[src/rtl/alu_sequencer.sv]
// Purpose : issue-side controller for alu_core; runs one ALU op, applies 8051 PSW rules, returns ACC/B/PSW.
// Latency : wb_valid high in the cycle after the 3rd edge past accept (5th for SUBB with borrow in).
// Backpr. : req_ready only in IDLE; one op in flight, req_valid ignored while busy.
//
// Ports:
//   clock, reset                  rising-edge clock, synchronous active-high reset
//   req_valid/req_ready           request handshake; req_op/req_src1/req_src2/psw_in latched on accept
//   alu_opcode, op_in_1/2,        registered drive into alu_core
//   carry_in, aux_carry_in
//   alu_res1/2, alu_cy/ac/ov      registered results coming back from alu_core
//   wb_valid, wb_acc, wb_b,       one-cycle write-back strobe with ACC/B data, B enable and new PSW
//   wb_b_en, psw_out
//   busy                          high whenever the FSM is not in IDLE

module alu_sequencer (
    input  logic       clock,
    input  logic       reset,
    input  logic       req_valid,
    output logic       req_ready,
    input  logic [3:0] req_op,
    input  logic [7:0] req_src1,
    input  logic [7:0] req_src2,
    input  logic [7:0] psw_in,
    output logic [3:0] alu_opcode,
    output logic [7:0] op_in_1,
    output logic [7:0] op_in_2,
    output logic       carry_in,
    output logic       aux_carry_in,
    input  logic [7:0] alu_res1,
    input  logic [7:0] alu_res2,
    input  logic       alu_cy,
    input  logic       alu_ac,
    input  logic       alu_ov,
    output logic       wb_valid,
    output logic [7:0] wb_acc,
    output logic [7:0] wb_b,
    output logic       wb_b_en,
    output logic [7:0] psw_out,
    output logic       busy
);

    // Opcode values mirror the ALU_* macros of 8051_define.v; keep in sync with the core.
    localparam logic [3:0] ALU_ADD  = 4'h0;
    localparam logic [3:0] ALU_ADDC = 4'h1;
    localparam logic [3:0] ALU_SUBB = 4'h2;
    localparam logic [3:0] ALU_DEC  = 4'h4;
    localparam logic [3:0] ALU_MUL  = 4'h5;
    localparam logic [3:0] ALU_DIV  = 4'h6;
    localparam logic [3:0] ALU_DA   = 4'h7;
    localparam logic [3:0] ALU_RLC  = 4'hD;
    localparam logic [3:0] ALU_RRC  = 4'hE;
    localparam logic [3:0] ALU_SWAP = 4'hF;

    typedef enum logic [2:0] {
        S_IDLE,
        S_ISSUE,
        S_WAIT,
        S_ISSUE2,
        S_WAIT2,
        S_WB
    } state_t;

    state_t     state;

    // Request latched on accept.
    logic [3:0] op_q;
    logic [7:0] src1_q;
    logic [7:0] src2_q;
    logic [7:0] psw_q;

    // Captured core results. For two-pass SUBB, cy_q/ac_q already hold the final flags
    // after pass 1 and res1_q is overwritten by the decremented value.
    logic [7:0] res1_q;
    logic [7:0] res2_q;
    logic       cy_q;
    logic       ac_q;

    // Write-back values computed from the captured state, registered in WB.
    logic [7:0] nxt_acc;
    logic [7:0] nxt_b;
    logic       nxt_b_en;
    logic       nxt_cy;
    logic       nxt_ac;
    logic       nxt_ov;

    // Core OV is never used (OV is recomputed here) and the incoming P bit is always regenerated.
    logic       ignored_unused;
    assign ignored_unused = alu_ov ^ psw_q[0];

    always_comb begin
        nxt_acc  = res1_q;
        nxt_b    = res2_q;
        nxt_b_en = 1'b0;
        nxt_cy   = psw_q[7];
        nxt_ac   = psw_q[6];
        nxt_ov   = psw_q[2];
        case (op_q)
            ALU_ADD, ALU_ADDC: begin
                nxt_cy = cy_q;
                nxt_ac = ac_q;
                nxt_ov = (src1_q[7] ~^ src2_q[7]) & (src1_q[7] ^ res1_q[7]);
            end
            ALU_SUBB: begin
                nxt_cy = cy_q;
                nxt_ac = ac_q;
                nxt_ov = (src1_q[7] ^ src2_q[7]) & (src1_q[7] ^ res1_q[7]);
            end
            ALU_MUL: begin
                nxt_b_en = 1'b1;
                nxt_cy   = 1'b0;
                nxt_ov   = (res2_q != 8'h00);
            end
            ALU_DIV: begin
                nxt_b_en = 1'b1;
                nxt_cy   = 1'b0;
                if (src2_q == 8'h00) begin
                    // Divide by zero: operands are returned untouched, core output discarded.
                    nxt_acc = src1_q;
                    nxt_b   = src2_q;
                    nxt_ov  = 1'b1;
                end else begin
                    nxt_ov  = 1'b0;
                end
            end
            ALU_RLC, ALU_RRC: begin
                nxt_cy = cy_q;
            end
            ALU_DA: begin
                nxt_cy = psw_q[7] | (src1_q[7:4] > 4'd9)
                       | ((src1_q[7:4] == 4'd9) & (src1_q[3:0] > 4'd9));
            end
            default: begin
            end
        endcase
    end

    always_ff @(posedge clock) begin
        if (reset) begin
            state        <= S_IDLE;
            req_ready    <= 1'b1;
            busy         <= 1'b0;
            op_q         <= ALU_SWAP;
            src1_q       <= 8'h00;
            src2_q       <= 8'h00;
            psw_q        <= 8'h00;
            res1_q       <= 8'h00;
            res2_q       <= 8'h00;
            cy_q         <= 1'b0;
            ac_q         <= 1'b0;
            alu_opcode   <= ALU_SWAP;
            op_in_1      <= 8'h00;
            op_in_2      <= 8'h00;
            carry_in     <= 1'b0;
            aux_carry_in <= 1'b0;
            wb_valid     <= 1'b0;
            wb_acc       <= 8'h00;
            wb_b         <= 8'h00;
            wb_b_en      <= 1'b0;
            psw_out      <= 8'h00;
        end else begin
            wb_valid <= 1'b0;
            case (state)
                S_IDLE: begin
                    if (req_valid && req_ready) begin
                        op_q         <= req_op;
                        src1_q       <= req_src1;
                        src2_q       <= req_src2;
                        psw_q        <= psw_in;
                        alu_opcode   <= req_op;
                        op_in_1      <= req_src1;
                        op_in_2      <= req_src2;
                        carry_in     <= psw_in[7];
                        aux_carry_in <= psw_in[6];
                        req_ready    <= 1'b0;
                        busy         <= 1'b1;
                        state        <= S_ISSUE;
                    end
                end
                S_ISSUE: begin
                    state <= S_WAIT;
                end
                S_WAIT: begin
                    res1_q <= alu_res1;
                    res2_q <= alu_res2;
                    if ((op_q == ALU_SUBB) && psw_q[7]) begin
                        // Borrow in: decrement the pass-1 difference. A zero difference
                        // (or zero low nibble) borrows again.
                        cy_q       <= alu_cy | (alu_res1 == 8'h00);
                        ac_q       <= alu_ac | (alu_res1[3:0] == 4'h0);
                        alu_opcode <= ALU_DEC;
                        op_in_1    <= alu_res1;
                        op_in_2    <= 8'h00;
                        state      <= S_ISSUE2;
                    end else begin
                        cy_q       <= alu_cy;
                        ac_q       <= alu_ac;
                        alu_opcode <= ALU_SWAP;
                        op_in_1    <= 8'h00;
                        op_in_2    <= 8'h00;
                        state      <= S_WB;
                    end
                end
                S_ISSUE2: begin
                    state <= S_WAIT2;
                end
                S_WAIT2: begin
                    res1_q     <= alu_res1;
                    alu_opcode <= ALU_SWAP;
                    op_in_1    <= 8'h00;
                    op_in_2    <= 8'h00;
                    state      <= S_WB;
                end
                S_WB: begin
                    wb_valid  <= 1'b1;
                    wb_acc    <= nxt_acc;
                    wb_b      <= nxt_b;
                    wb_b_en   <= nxt_b_en;
                    psw_out   <= {nxt_cy, nxt_ac, psw_q[5:3], nxt_ov, psw_q[1], ^nxt_acc};
                    req_ready <= 1'b1;
                    busy      <= 1'b0;
                    state     <= S_IDLE;
                end
                default: begin
                    state <= S_IDLE;
                end
            endcase
        end
    end

endmodule
[config.mk]
export PLATFORM = asap7
export DESIGN_NAME = alu_sequencer
export DESIGN_NICKNAME = d
export VERILOG_FILES = /design/src/rtl/alu_sequencer.sv
export SDC_FILE = /design/constraint.sdc
export NUM_CORES = 1
export LEC_CHECK = 0
export BUFFER_PORTS_ARGS = -buffer_cell BUFx2_ASAP7_75t_R
export CORE_AREA = 0.8 0.8 13.3 13.5
export CORNER = TC
export DETAILED_ROUTE_END_ITERATION = 7
export DIE_AREA = 0 0 14.1 14.3
export MAX_ROUTING_LAYER = M5
export PLACE_DENSITY = 0.68
export REMOVE_ABC_BUFFERS = 1
export SETUP_SLACK_MARGIN = 20.0
export SLEW_MARGIN = 20
export SYNTH_ARGS = -nofsm -noshare
export SYNTH_HDL_FRONTEND = slang
export SYNTH_SLANG_ARGS = --single-unit
[constraint.sdc]
# times in ps, capacitances in fF
create_clock -name clock -period 505 [get_ports clock]
set_input_delay 151.5 -clock clock [delete_from_list [all_inputs] [get_ports clock]]
set_output_delay 151.5 -clock clock [all_outputs]
set_load 1 [all_outputs]
### After elaboration in Yosys (flattened, before gate mapping)

Index checks and enable logic that the tools add are counted.
W data, S select, Z words.

* logic and storage cells: 95
* register bits after elaboration: 99

* bitwise logic cells: 10
* equality and inequality tests: 14
* $lt $le $gt $ge: 2
* reductions and logical operators: 21
* mux-type cells: 27

Operators by type and width (count)
* $mux W8: 7
* $pmux W8 S3: 1
* $logic_not A8 Y1: 2
* $pmux W8 S2: 1
* $pmux W3 S5: 1
* $eq A4 B3 Y1 const B: 3
* $eq A4 B4 Y1 const B: 3
* $pmux W4 S3: 1
* $gt A4 B4 Y1 const B: 2
* $logic_not A4 Y1: 2
* $mux W1: 8
* $mux W4: 2
* $reduce_and A2 Y1: 4
* $reduce_bool A8 Y1: 1
* $reduce_xor A8 Y1: 1
* $eq A3 B2 Y1 const B: 2
* $eq A3 B3 Y1 const B: 2
* $mux W3: 2
* $reduce_or A2 Y1: 3
* $reduce_or A5 Y1: 1
* $eq A4 B1 Y1 const B: 1
* $eq A4 B2 Y1 const B: 1
* $or A1 B1 Y1: 4
* $pmux W1 S2: 2
* other kinds (12): 17

### Logic depth before layout (Yosys ltp)

Gate-level depths: netlist (run 1).

* word-level depth: 4
* gate-level depth with buffers: 8

### Worst setup path before layout (run 1)

No wires, ideal clock.

* path type: input to register
* from: input req_valid
* to: register psw_q[2]
* buffers on the path: 2
* path slack: 165.1 ps
* required time: 484.9 ps
* library setup time: 20.1 ps
* stages on the path: 6
* arrival time: 319.7 ps
* path through: AO21x1 > AND2x2 > NAND2x2 > BUFx3 > BUFx2 > OA211x2

* cells in the longest elaborated chain, start to end: 2

RTL lines
* start, declared: RTL line 18 `input logic req_valid,`
* $logic_and A1 B1 Y1: RTL line 164 `if (req_valid && req_ready) begin`
* $reduce_and A2 Y1 (no source line)
* end signal, assigned: RTL line 168 `psw_q <= psw_in;`
* end, declared: RTL line 69 `logic [7:0] psw_q;`

Every way passes these cells.
A chain may end at the register's enable or synchronous reset.

### Final worst setup path (run 1)

* from: input req_valid
* to: register psw_q[6]

Same word-level chain as after synthesis.

==> impl_metrics.csv, run 1 <==
group,metric,value,unit
route,final_antenna_net_count,0,
route,drt-m2-wl,528,µm
floorplanning,io_pins,100,
sta,finalCriticalPeriod,362,ps
setup_path,path_max_fanout,38,
cts,cts_root_buf,"BUFx4",
setup_path,rrSetupSlack,145,ps
sta,slew_headroom,0.616,
synth,ys.flop_type,"DFFHQNx1",
final_layout,drive_above_1_share,0.397,
route,wl_per_cell,1.92,µm
grt,grt_pass1_wl,1990,µm
cts,cts_tree,"done",
setup_path,worstPathArrival,415,ps
floorplanning,die_w,14.1,µm
setup_path,r2r_cells,7,
grt,grt_use_total,0.0997,
cts,cts_htree_levels,3,
sta,finalSetupViolations,0,
sta,rsz0062_at_grt,"false",
route,drt-initial-drc-count,89,
setup_path,crit_path_end_kind,"flip-flop",
worst_hold_path,min_path_cells,1,
grt,grt_pass1_vias,4231,
route,route.m3.wl,549,µm
synth,ys_top_cells_by_area,"DFFHQNx1 45%, OA211x2 10%, NAND2x1 7.0%",
grt,grt_max_degree,47,
final_layout,diodes,0,
route,via_per_inst,6.70,
cts,cts_buffer_depth,2,
cts,holdBufCountCts,0,
sta,finalCritPeriodShare,0.717,
route,drt_pass1_iterations,5,
pwr,ir_drop,0.00181,V
grt,overflow,0,
sta,hold-worst-slack,51.2,ps
floorplanning,placementRows,47,
route,vias,4323,
pwr,p_per_area,7890,mW/mm²
cts,clk_latency,66,ps
sta,fin_skew,4.56,ps
cts,clkSlewWorstSetupHoldPaths,27,ps
synth,synthCells,461,
synth,syn-cell-area,62.1,µm²
floorplanning,die_area,202,µm²
synth,ys_seq_area_frac,0.451,
floorplanning,die_y,14.3,µm
pwr,p_total,567,µW
synth,synth.avg_cell_area,0.135,µm²
run,drv_cap,0,
sta,final.setup.tns,0,ps
sta,worst_pin_slew,123,ps
cts,post-cts-setup-buffers,0,
synth,synthArstFlopShare,0,
worst_hold_path,min_path_type,"flip-flop to flip-flop",
synth,ys_types,33,
synth,synth_warnings,1,
route,routed_wl,1240,µm
route,dr_wl_m4,109,µm
floorplanning,core_area,158,µm²
floorplanning,start_util,0.392,
synth,synth_seq_cells,96,
setup_path,setup.worst_path.start_class,"input pin",
setup_path,required,558,ps
sta,fmax,2760,MHz
cts,numClockSinks,96,
final_layout,syn2layout_area_growth,15.9,%
final_layout,final_util,0.454,
pwr,p_leak,0.0624,µW
outcome,status,"finished clean",
final_layout,layout.nets,596,
placed_design,io_buffers,97,
sta,hold_violations,0,
synth,synth_top_cell_area_share,0.451,
placed_design,hpwlAfterDp,917,µm
sta,final_max_slew_viol_count,0,
cts,cts_inserted_buffers,9,
setup_path,worst-setup-path-type,"input pin to flip-flop",
synth,yosysTopAreaCell,"DFFHQNx1",
placed_design,gp_congestion,0.624,
cts,post_cts_resized,0,
route,drc,0,
==> state kept, by name, summed over array words and instances, names as in the netlist, 6 cells and up <==
signal	flops
res2_q	8
psw_out	8
psw_q	6
op_in_2	8
wb_b	8
wb_acc	8
src1_q	8
op_in_1	8
res1_q	8
src2_q	8
==> routing by layer <==
layer	vias up	part of all wire	global-route usage
M2	2262	0.43	0.185
M1	1762	-	-
M3	248	0.44	0.138
M4	51	0.088	0.0205
M5	0	0.043	0.0332
M7	-	0	-
M6	0	0	-
==> report_power, final <==
part           leakage [µW]  switching (µW)  internal, µW
registers            0.0214            22.4           266
clock network       0.00194            74.5          49.7
logic                0.0391            71.3          83.7
==> critical path, cell delays in order <==
cell and delay, ps:
BUFx2 15, AO21x1 35, AND2x2 49, NAND2x2 46
BUFx6f 41, OR2x2 33, OA211x2 26
==> final timing paths <==
check	startpoint	endpoint
max	req_valid	psw_q[6]
min	psw_out[7]	psw_out[7]
min reg2reg	psw_out[7]	psw_out[7]
max reg2reg	state[1]	psw_q[6]
==> kinds of logic (layout without fill, tap and decap cells) <==
logic type	count (synthesis)	after routing	share of synthesized area
DFF	96	96	0.451
buffers and inverters	95	185	0.0831
and+or+nand+nor	117	117	0.170
xor gates and xnor gates	13	13	0.0336
AOI/OAI and AO/OA	140	140	0.262
==> per-stage QoR <==
step | instances | instance area (µm²) | setup WS (ps)
2_1_floorplan | 432 | 59.8 | 30.0
3_3_place_gp | 629 | 70.3 | 75.9
3_5_place_dp | 629 | 70.3 | 75.2
4_1_cts | 645 | 71.9 | 148
5_1_grt | 645 | 71.9 | 130
6_report | 645 | 71.9 | 143
==> layout by cell type (no fill, tap or decap), types with 3 or more instances in the layout <==
master	instances
INVx1	64
AO32x1	3
OAI22x1	18
AND4x1	4
OA211x2	53
XOR2x2	4
XNOR2x2	9
AO21x1	38
INVx3	3
AO22x1	6
OR3x1	9
OR2x2	11
BUFx4	9
AND2x2	12
AO221x1	12
BUFx3	4
DFFHQNx1	96
NAND2x1	50
NOR2x1	5
OA21x2	3
BUFx2	98
AND3x1	18
==> synthesized netlist by cell type (2+ instances only) <==
cell      count
AO22x1        6
AO221x1      12
OA211x2      53
AO32x1        3
DFFHQNx1     96
BUFx2        25
INVx1        65
XOR2x2        4
NAND2x1      50
AOI21x1       2
OR4x2         2
OAI21x1       2
OAI22x1      18
AO21x1       38
XNOR2x2       9
BUFx3         2
AND4x1        4
OR2x2        11
AND2x2       12
OA21x2        3
NOR2x1        5
OR5x1         2
AND3x1       18
OR3x1         9
NAND2x2       2
==> cell type report <==
class	count	area, µm²
multi-input combinational	270	28.9
clock buffer	12	1.31
clock inverter	4	0.321
timing repair buffer	103	7.71
sequential	96	28.0
fill	813	86.4
inverter	66	2.92
tap	94	2.74
(Power assumes the default switching activity.)
==> run 2: changes to the inputs <==
--- a/config.mk
+++ b/config.mk
@@ -11,7 +11,7 @@
 export DETAILED_ROUTE_END_ITERATION = 7
 export DIE_AREA = 0 0 14.1 14.3
 export MAX_ROUTING_LAYER = M5
-export PLACE_DENSITY = 0.68
+export PLACE_DENSITY = 0.7
 export REMOVE_ABC_BUFFERS = 1
 export SETUP_SLACK_MARGIN = 20.0
 export SLEW_MARGIN = 20
==> constraint.sdc (replaced) <==
# times in ps, capacitances in fF
create_clock -name clock -period 300 [get_ports clock]
set_input_delay 90 -clock clock [delete_from_list [all_inputs] [get_ports clock]]
set_output_delay 90 -clock clock [all_outputs]
set_load 1 [all_outputs]
==> impl_metrics.csv, run 2 (same netlist as run 1, synthesis figures left out) <==
group,metric,value,unit
sta,slew_headroom,0.767,
setup_path,path_delay_family,"simple AND/OR/NAND/NOR gates",
sta,hold_violations,0,
setup_path,required,355,ps
floorplanning,die_w,14.1,µm
cts,clkSlewWorstSetupHoldPaths,28,ps
floorplanning,core_area,158,µm²
route,dr.max_layer_used,"M5",
grt,overflow,0,
sta,final.setup.tns,0,ps
route,drt-initial-drc-count,133,
sta,finalCriticalPeriod,275,ps
cts,cts_htree_levels,3,
pwr,swShare,0.285,
placed_design,gp_congestion,0.616,
setup_path,worst-setup-path-type,"flip-flop to flip-flop",
placed_design,place_ws,14.2,ps
sta,fin_skew,4.56,ps
sta,worst_pin_slew,74.7,ps
sta,setup_ws,25.0,ps
floorplanning,die_area,202,µm²
cts,holdBufCountCts,0,
sta,fmax,3640,MHz
grt,grt_pass1_vias,4268,
pwr,ir_drop,0.00510,V
route,via_per_inst,6.75,
pwr,clkPwrFrac,0.240,
pwr,power_switching,288,µW
pwr,pwr-share-comb,0.283,
cts,cts_inserted_buffers,9,
grt,grt_max_degree,30,
setup_path,cpPeakStageDelay,70,ps
final_layout,layout.nets,617,
floorplanning,start_util,0.392,
sta,finalCritPeriodShare,0.917,
sta,final_max_slew_viol_count,0,
floorplanning,die_y,14.3,µm
sta,finalSetupViolations,0,
pwr,p_leak,0.0668,µW
sta,rsz0062_at_grt,"false",
floorplanning,io_pins,100,
cts,cts_root_buf,"BUFx4",
route,dr_wl_m4,118,µm
route,vias,4495,
final_layout,layoutNonFillerInstCount,666,
route,final_antenna_net_count,0,
route,wl_per_cell,1.87,µm
setup_path,cp.buffers_inverters,2,
final_layout,syn2layout_area_growth,20.0,%
setup_path,critical_path.cell_chain,"BUFx3, NAND2x1, AO21x1, AND2x2, NAND2x2, BUFx4f, OR2x2, OA211x2",
floorplanning,placementRows,47,
final_layout,diodes,0,
final_layout,final_cell_mix,"97 x BUFx2, 96 x DFFHQNx1, 64 x INVx1",
placed_design,io_buffers,97,
route,routed_wl,1250,µm
run,drv_cap,0,
worst_hold_path,min_path_type,"input pin to flip-flop",
setup_path,critPathSlowestCell,"DFFHQNx1",
cts,cts_buffer_depth,2,
pwr,p_per_area,13600,mW/mm²
final_layout,final_common_cell,"BUFx2",
setup_path,path_max_fanout,15,
route,drc,0,
route,drt-m2-wl,509,µm
setup_path,setup.worst_path.start_class,"flip-flop",
route,route.m3.wl,571,µm
placed_design,placedCellCount,647,
cts,clk_latency,66,ps
cts,cts_tree,"done",
placed_design,hpwlAfterDp,952,µm
setup_path,worstPathArrival,330,ps
outcome,status,"finished clean",
cts,numClockSinks,96,
final_layout,drive_above_1_share,0.421,
route,drt_pass1_iterations,4,
grt,grt_use_total,0.0990,
pwr,p_int,722,µW
setup_path,crit_path_end_kind,"flip-flop",
pwr,seq_power_share,0.476,
grt,grt_pass1_wl,2000,µm
## run 2: power by group through the flow
| stage | sequential, µW | clock, µW | combinational (µW) |
|---|---|---|---|
| 4_1_cts | 481 | 248 | 284 |
| 2_1_floorplan | 496 | 0 | 208 |
| 5_1_grt | 484 | 257 | 301 |
| 3_3_place_gp | 498 | 0 | 279 |
| 6_report | 481 | 243 | 286 |
| 3_5_place_dp | 498 | 0 | 281 |
## run 2: timing repair
item                       in CTS  in global routing
pin swaps                       1                  2
setup endpoints to repair      14                 18
setup buffers                   2                  1
gates resized for setup         0                  4
cloned                          0                  0
## run 2: layer usage
layer,track usage,vias up
M1,-,1804
M7,-,-
M4,0.0295,53
M5,0.0239,0
M3,0.143,294
M6,-,0
M2,0.177,2344
## run 2: final timing paths
path                            cells after the start  slack (ps)    endpoint         from
worst min-delay path                                2          42  op_in_2[0]  req_src2[0]
worst max register to register                      8          25    carry_in     state[2]
worst min register to register                      1          52  psw_out[7]   psw_out[7]
worst max-delay path                                8          25    carry_in     state[2]
## run 2: layout make-up
| type | instances | area, µm² |
|---|---|---|
| Sequential cell | 96 | 28.0 |
| Clock buffer | 13 | 1.79 |
| Clock inverter | 3 | 0.219 |
| Tap cell | 94 | 2.74 |
| Fill cell | 782 | 83.8 |
| Multi-Input combinational cell | 270 | 29.0 |
| Timing Repair Buffer | 124 | 9.81 |
| Inverter | 66 | 2.92 |
## run 2: metrics by stage
stage | power, µW | area [µm²] | hold WS [ps] | util
after global placement | 777 | 72.0 | 52.2 | 0.455
after detailed placement | 779 | 72.0 | 52.6 | 0.455
after global routing | 1040 | 74.5 | 36.2 | 0.471
after floorplan | 704 | 59.8 | 50.2 | -
after CTS | 1010 | 74.2 | 39.2 | 0.469
final | 1010 | 74.5 | 41.5 | 0.471
==> run 3: changes to the inputs <==
--- a/config.mk
+++ b/config.mk
@@ -8,6 +8,7 @@
 export BUFFER_PORTS_ARGS = -buffer_cell BUFx2_ASAP7_75t_R
 export CORE_AREA = 0.8 0.8 13.3 13.5
 export CORNER = TC
+export CTS_BUF_LIST = BUFx8_ASAP7_75t_R BUFx16f_ASAP7_75t_R
 export DETAILED_ROUTE_END_ITERATION = 7
 export DIE_AREA = 0 0 14.1 14.3
 export MAX_ROUTING_LAYER = M5
==> impl_metrics.csv, run 3 (same netlist as run 1, synthesis figures left out) <==
group,metric,value,unit
final_layout,layout.nets,616,
setup_path,worstPathArrival,318,ps
route,via_per_inst,6.72,
sta,final_max_slew_viol_count,0,
outcome,status,"finished clean",
final_layout,drive_above_1_share,0.420,
sta,hold_violations,0,
pwr,ir_drop,0.00355,V
sta,fin_skew,3.33,ps
route,drt-m2-wl,510,µm
floorplanning,start_util,0.392,
placed_design,hpwlAfterDp,952,µm
grt,grt_pass1_vias,4255,
cts,cts_buffer_depth,2,
setup_path,critical_path.cell_chain,"NAND2x2, OR4x2, OR5x1, OR5x1, AO221x1, INVx2",
pwr,p_per_area,14000,mW/mm²
final_layout,layoutNonFillerInstCount,665,
route,drc,0,
route,routed_wl,1240,µm
cts,numClockSinks,96,
cts,clk_latency,55,ps
sta,hold-worst-slack,52.2,ps
placed_design,placedCellCount,647,
sta,finalCritPeriodShare,0.914,
sta,slew_headroom,0.765,
setup_path,cpPeakStageDelay,66,ps
final_layout,diodes,0,
route,vias,4472,
floorplanning,io_pins,100,
sta,worst_pin_slew,75.3,ps
final_layout,syn2layout_area_growth,20.7,%
setup_path,critPathLaunch,"op_q[2]",
grt,grt_max_degree,30,
floorplanning,placementRows,47,
setup_path,cp.buffers_inverters,1,
floorplanning,die_w,14.1,µm
route,wl_per_cell,1.86,µm
final_layout,final_common_cell,"BUFx2",
setup_path,critPathSlowestCell,"DFFHQNx1",
final_layout,fillers,777,
setup_path,crit_path_end_kind,"flip-flop",
placed_design,gp_congestion,0.616,
worst_hold_path,hp-start,"psw_out[7]",
worst_hold_path,min_path_type,"flip-flop to flip-flop",
sta,finalCriticalPeriod,274,ps
grt,grt_pass1_wl,2000,µm
sta,finalSetupViolations,0,
floorplanning,die_y,14.3,µm
run,drv_cap,0,
final_layout,final_cell_mix,"97 x BUFx2, 96 x DFFHQNx1, 64 x INVx1",
cts,cts_inserted_buffers,9,
placed_design,io_buffers,97,
cts,cts_tree,"done",
pwr,p_leak,0.0675,µW
setup_path,r2r_start,"op_q[2]",
route,route.m3.wl,565,µm
route,dr_wl_m4,116,µm
route,drt_pass1_iterations,4,
route,final_antenna_net_count,0,
cts,cts_htree_levels,3,
setup_path,worst-setup-path-type,"flip-flop to flip-flop",
grt,overflow,0,
setup_path,path_delay_family,"simple AND/OR/NAND/NOR gates",
floorplanning,core_area,158,µm²
pwr,p_total,1050,µW
grt,grt_use_total,0.0995,
setup_path,required,344,ps
route,drt-initial-drc-count,127,
floorplanning,die_area,202,µm²
setup_path,path_max_fanout,3,
sta,rsz0062_at_grt,"false",
setup_path,critical_path.most_common_cell,"OR5x1",
cts,cts_root_buf,"BUFx8",
sta,fmax,3650,MHz
setup_path,setup.worst_path.start_class,"flip-flop",
cts,clkSlewWorstSetupHoldPaths,18,ps
==> run 3: changes by cell type in the layout (fill, tap and decap cells not counted) <==
cell,before,now
BUFx4,9,0
BUFx10,2,1
INVx2,2,3
BUFx24,1,0
BUFx16f,0,1
BUFx3,21,20
BUFx4f,3,1
BUFx8,0,11
==> run 3: what timing repair did <==
item,in CTS,in global routing
hold buffers,0,0
setup buffers,2,0
resized for setup,0,4
endpoints found under the setup margin,4,16
pin swaps,1,0
==> run 3: final timing paths <==
check | cells after the start | endpoint | slack [ps]
max | 6 | cy_q | 26
min | 1 | psw_out[7] | 52
max reg2reg | 6 | cy_q | 26
min reg2reg | 1 | psw_out[7] | 52
==> run 3: metal layers <==
metal | up-vias | GRT usage | share of wire
M1 | 1802 | - | -
M2 | 2343 | 0.179 | 0.41
M3 | 267 | 0.142 | 0.46
M4 | 60 | 0.0295 | 0.094
M5 | 0 | 0.0257 | 0.039
M6 | 0 | - | 0
M7 | - | - | 0
==> run 3: layout make-up <==
type,instances,area [µm²],share of cell area
Inverter,66,2.92,0.0389
Sequential cell,96,28.0,0.374
Multi-Input combinational cell,270,29.0,0.388
Timing Repair Buffer,123,9.72,0.130
Tap cell,94,2.74,0.0366
Clock buffer,12,2.25,0.0300
Clock inverter,4,0.277,0.00370
==> run 3: power breakdown <==
group / switching, µW / internal (µW)
sequential: 33.9 / 450
combinational: 128 / 157
clock: 129 / 152
total: 292 / 758
==> run 3: worst reg2reg max path, stage by stage (launching register included) <==
cell      delay (ps)
DFFHQNx1          66
NAND2x2           13
OR4x2             49
OR5x1             45
OR5x1             50
AO221x1           33
INVx2              8
==> run 3: stage by stage <==
step	area (µm²)	util	TNS [ps]	setup slack, ps
final	74.9	0.473	0	25.7
after floorplan	59.8	-	-4898	-114
after global routing	74.9	0.473	0	20.3
after CTS	74.7	0.472	0	24.3
after detailed placement	72.0	0.455	0	14.2
after global placement	72.0	0.455	0	15.9
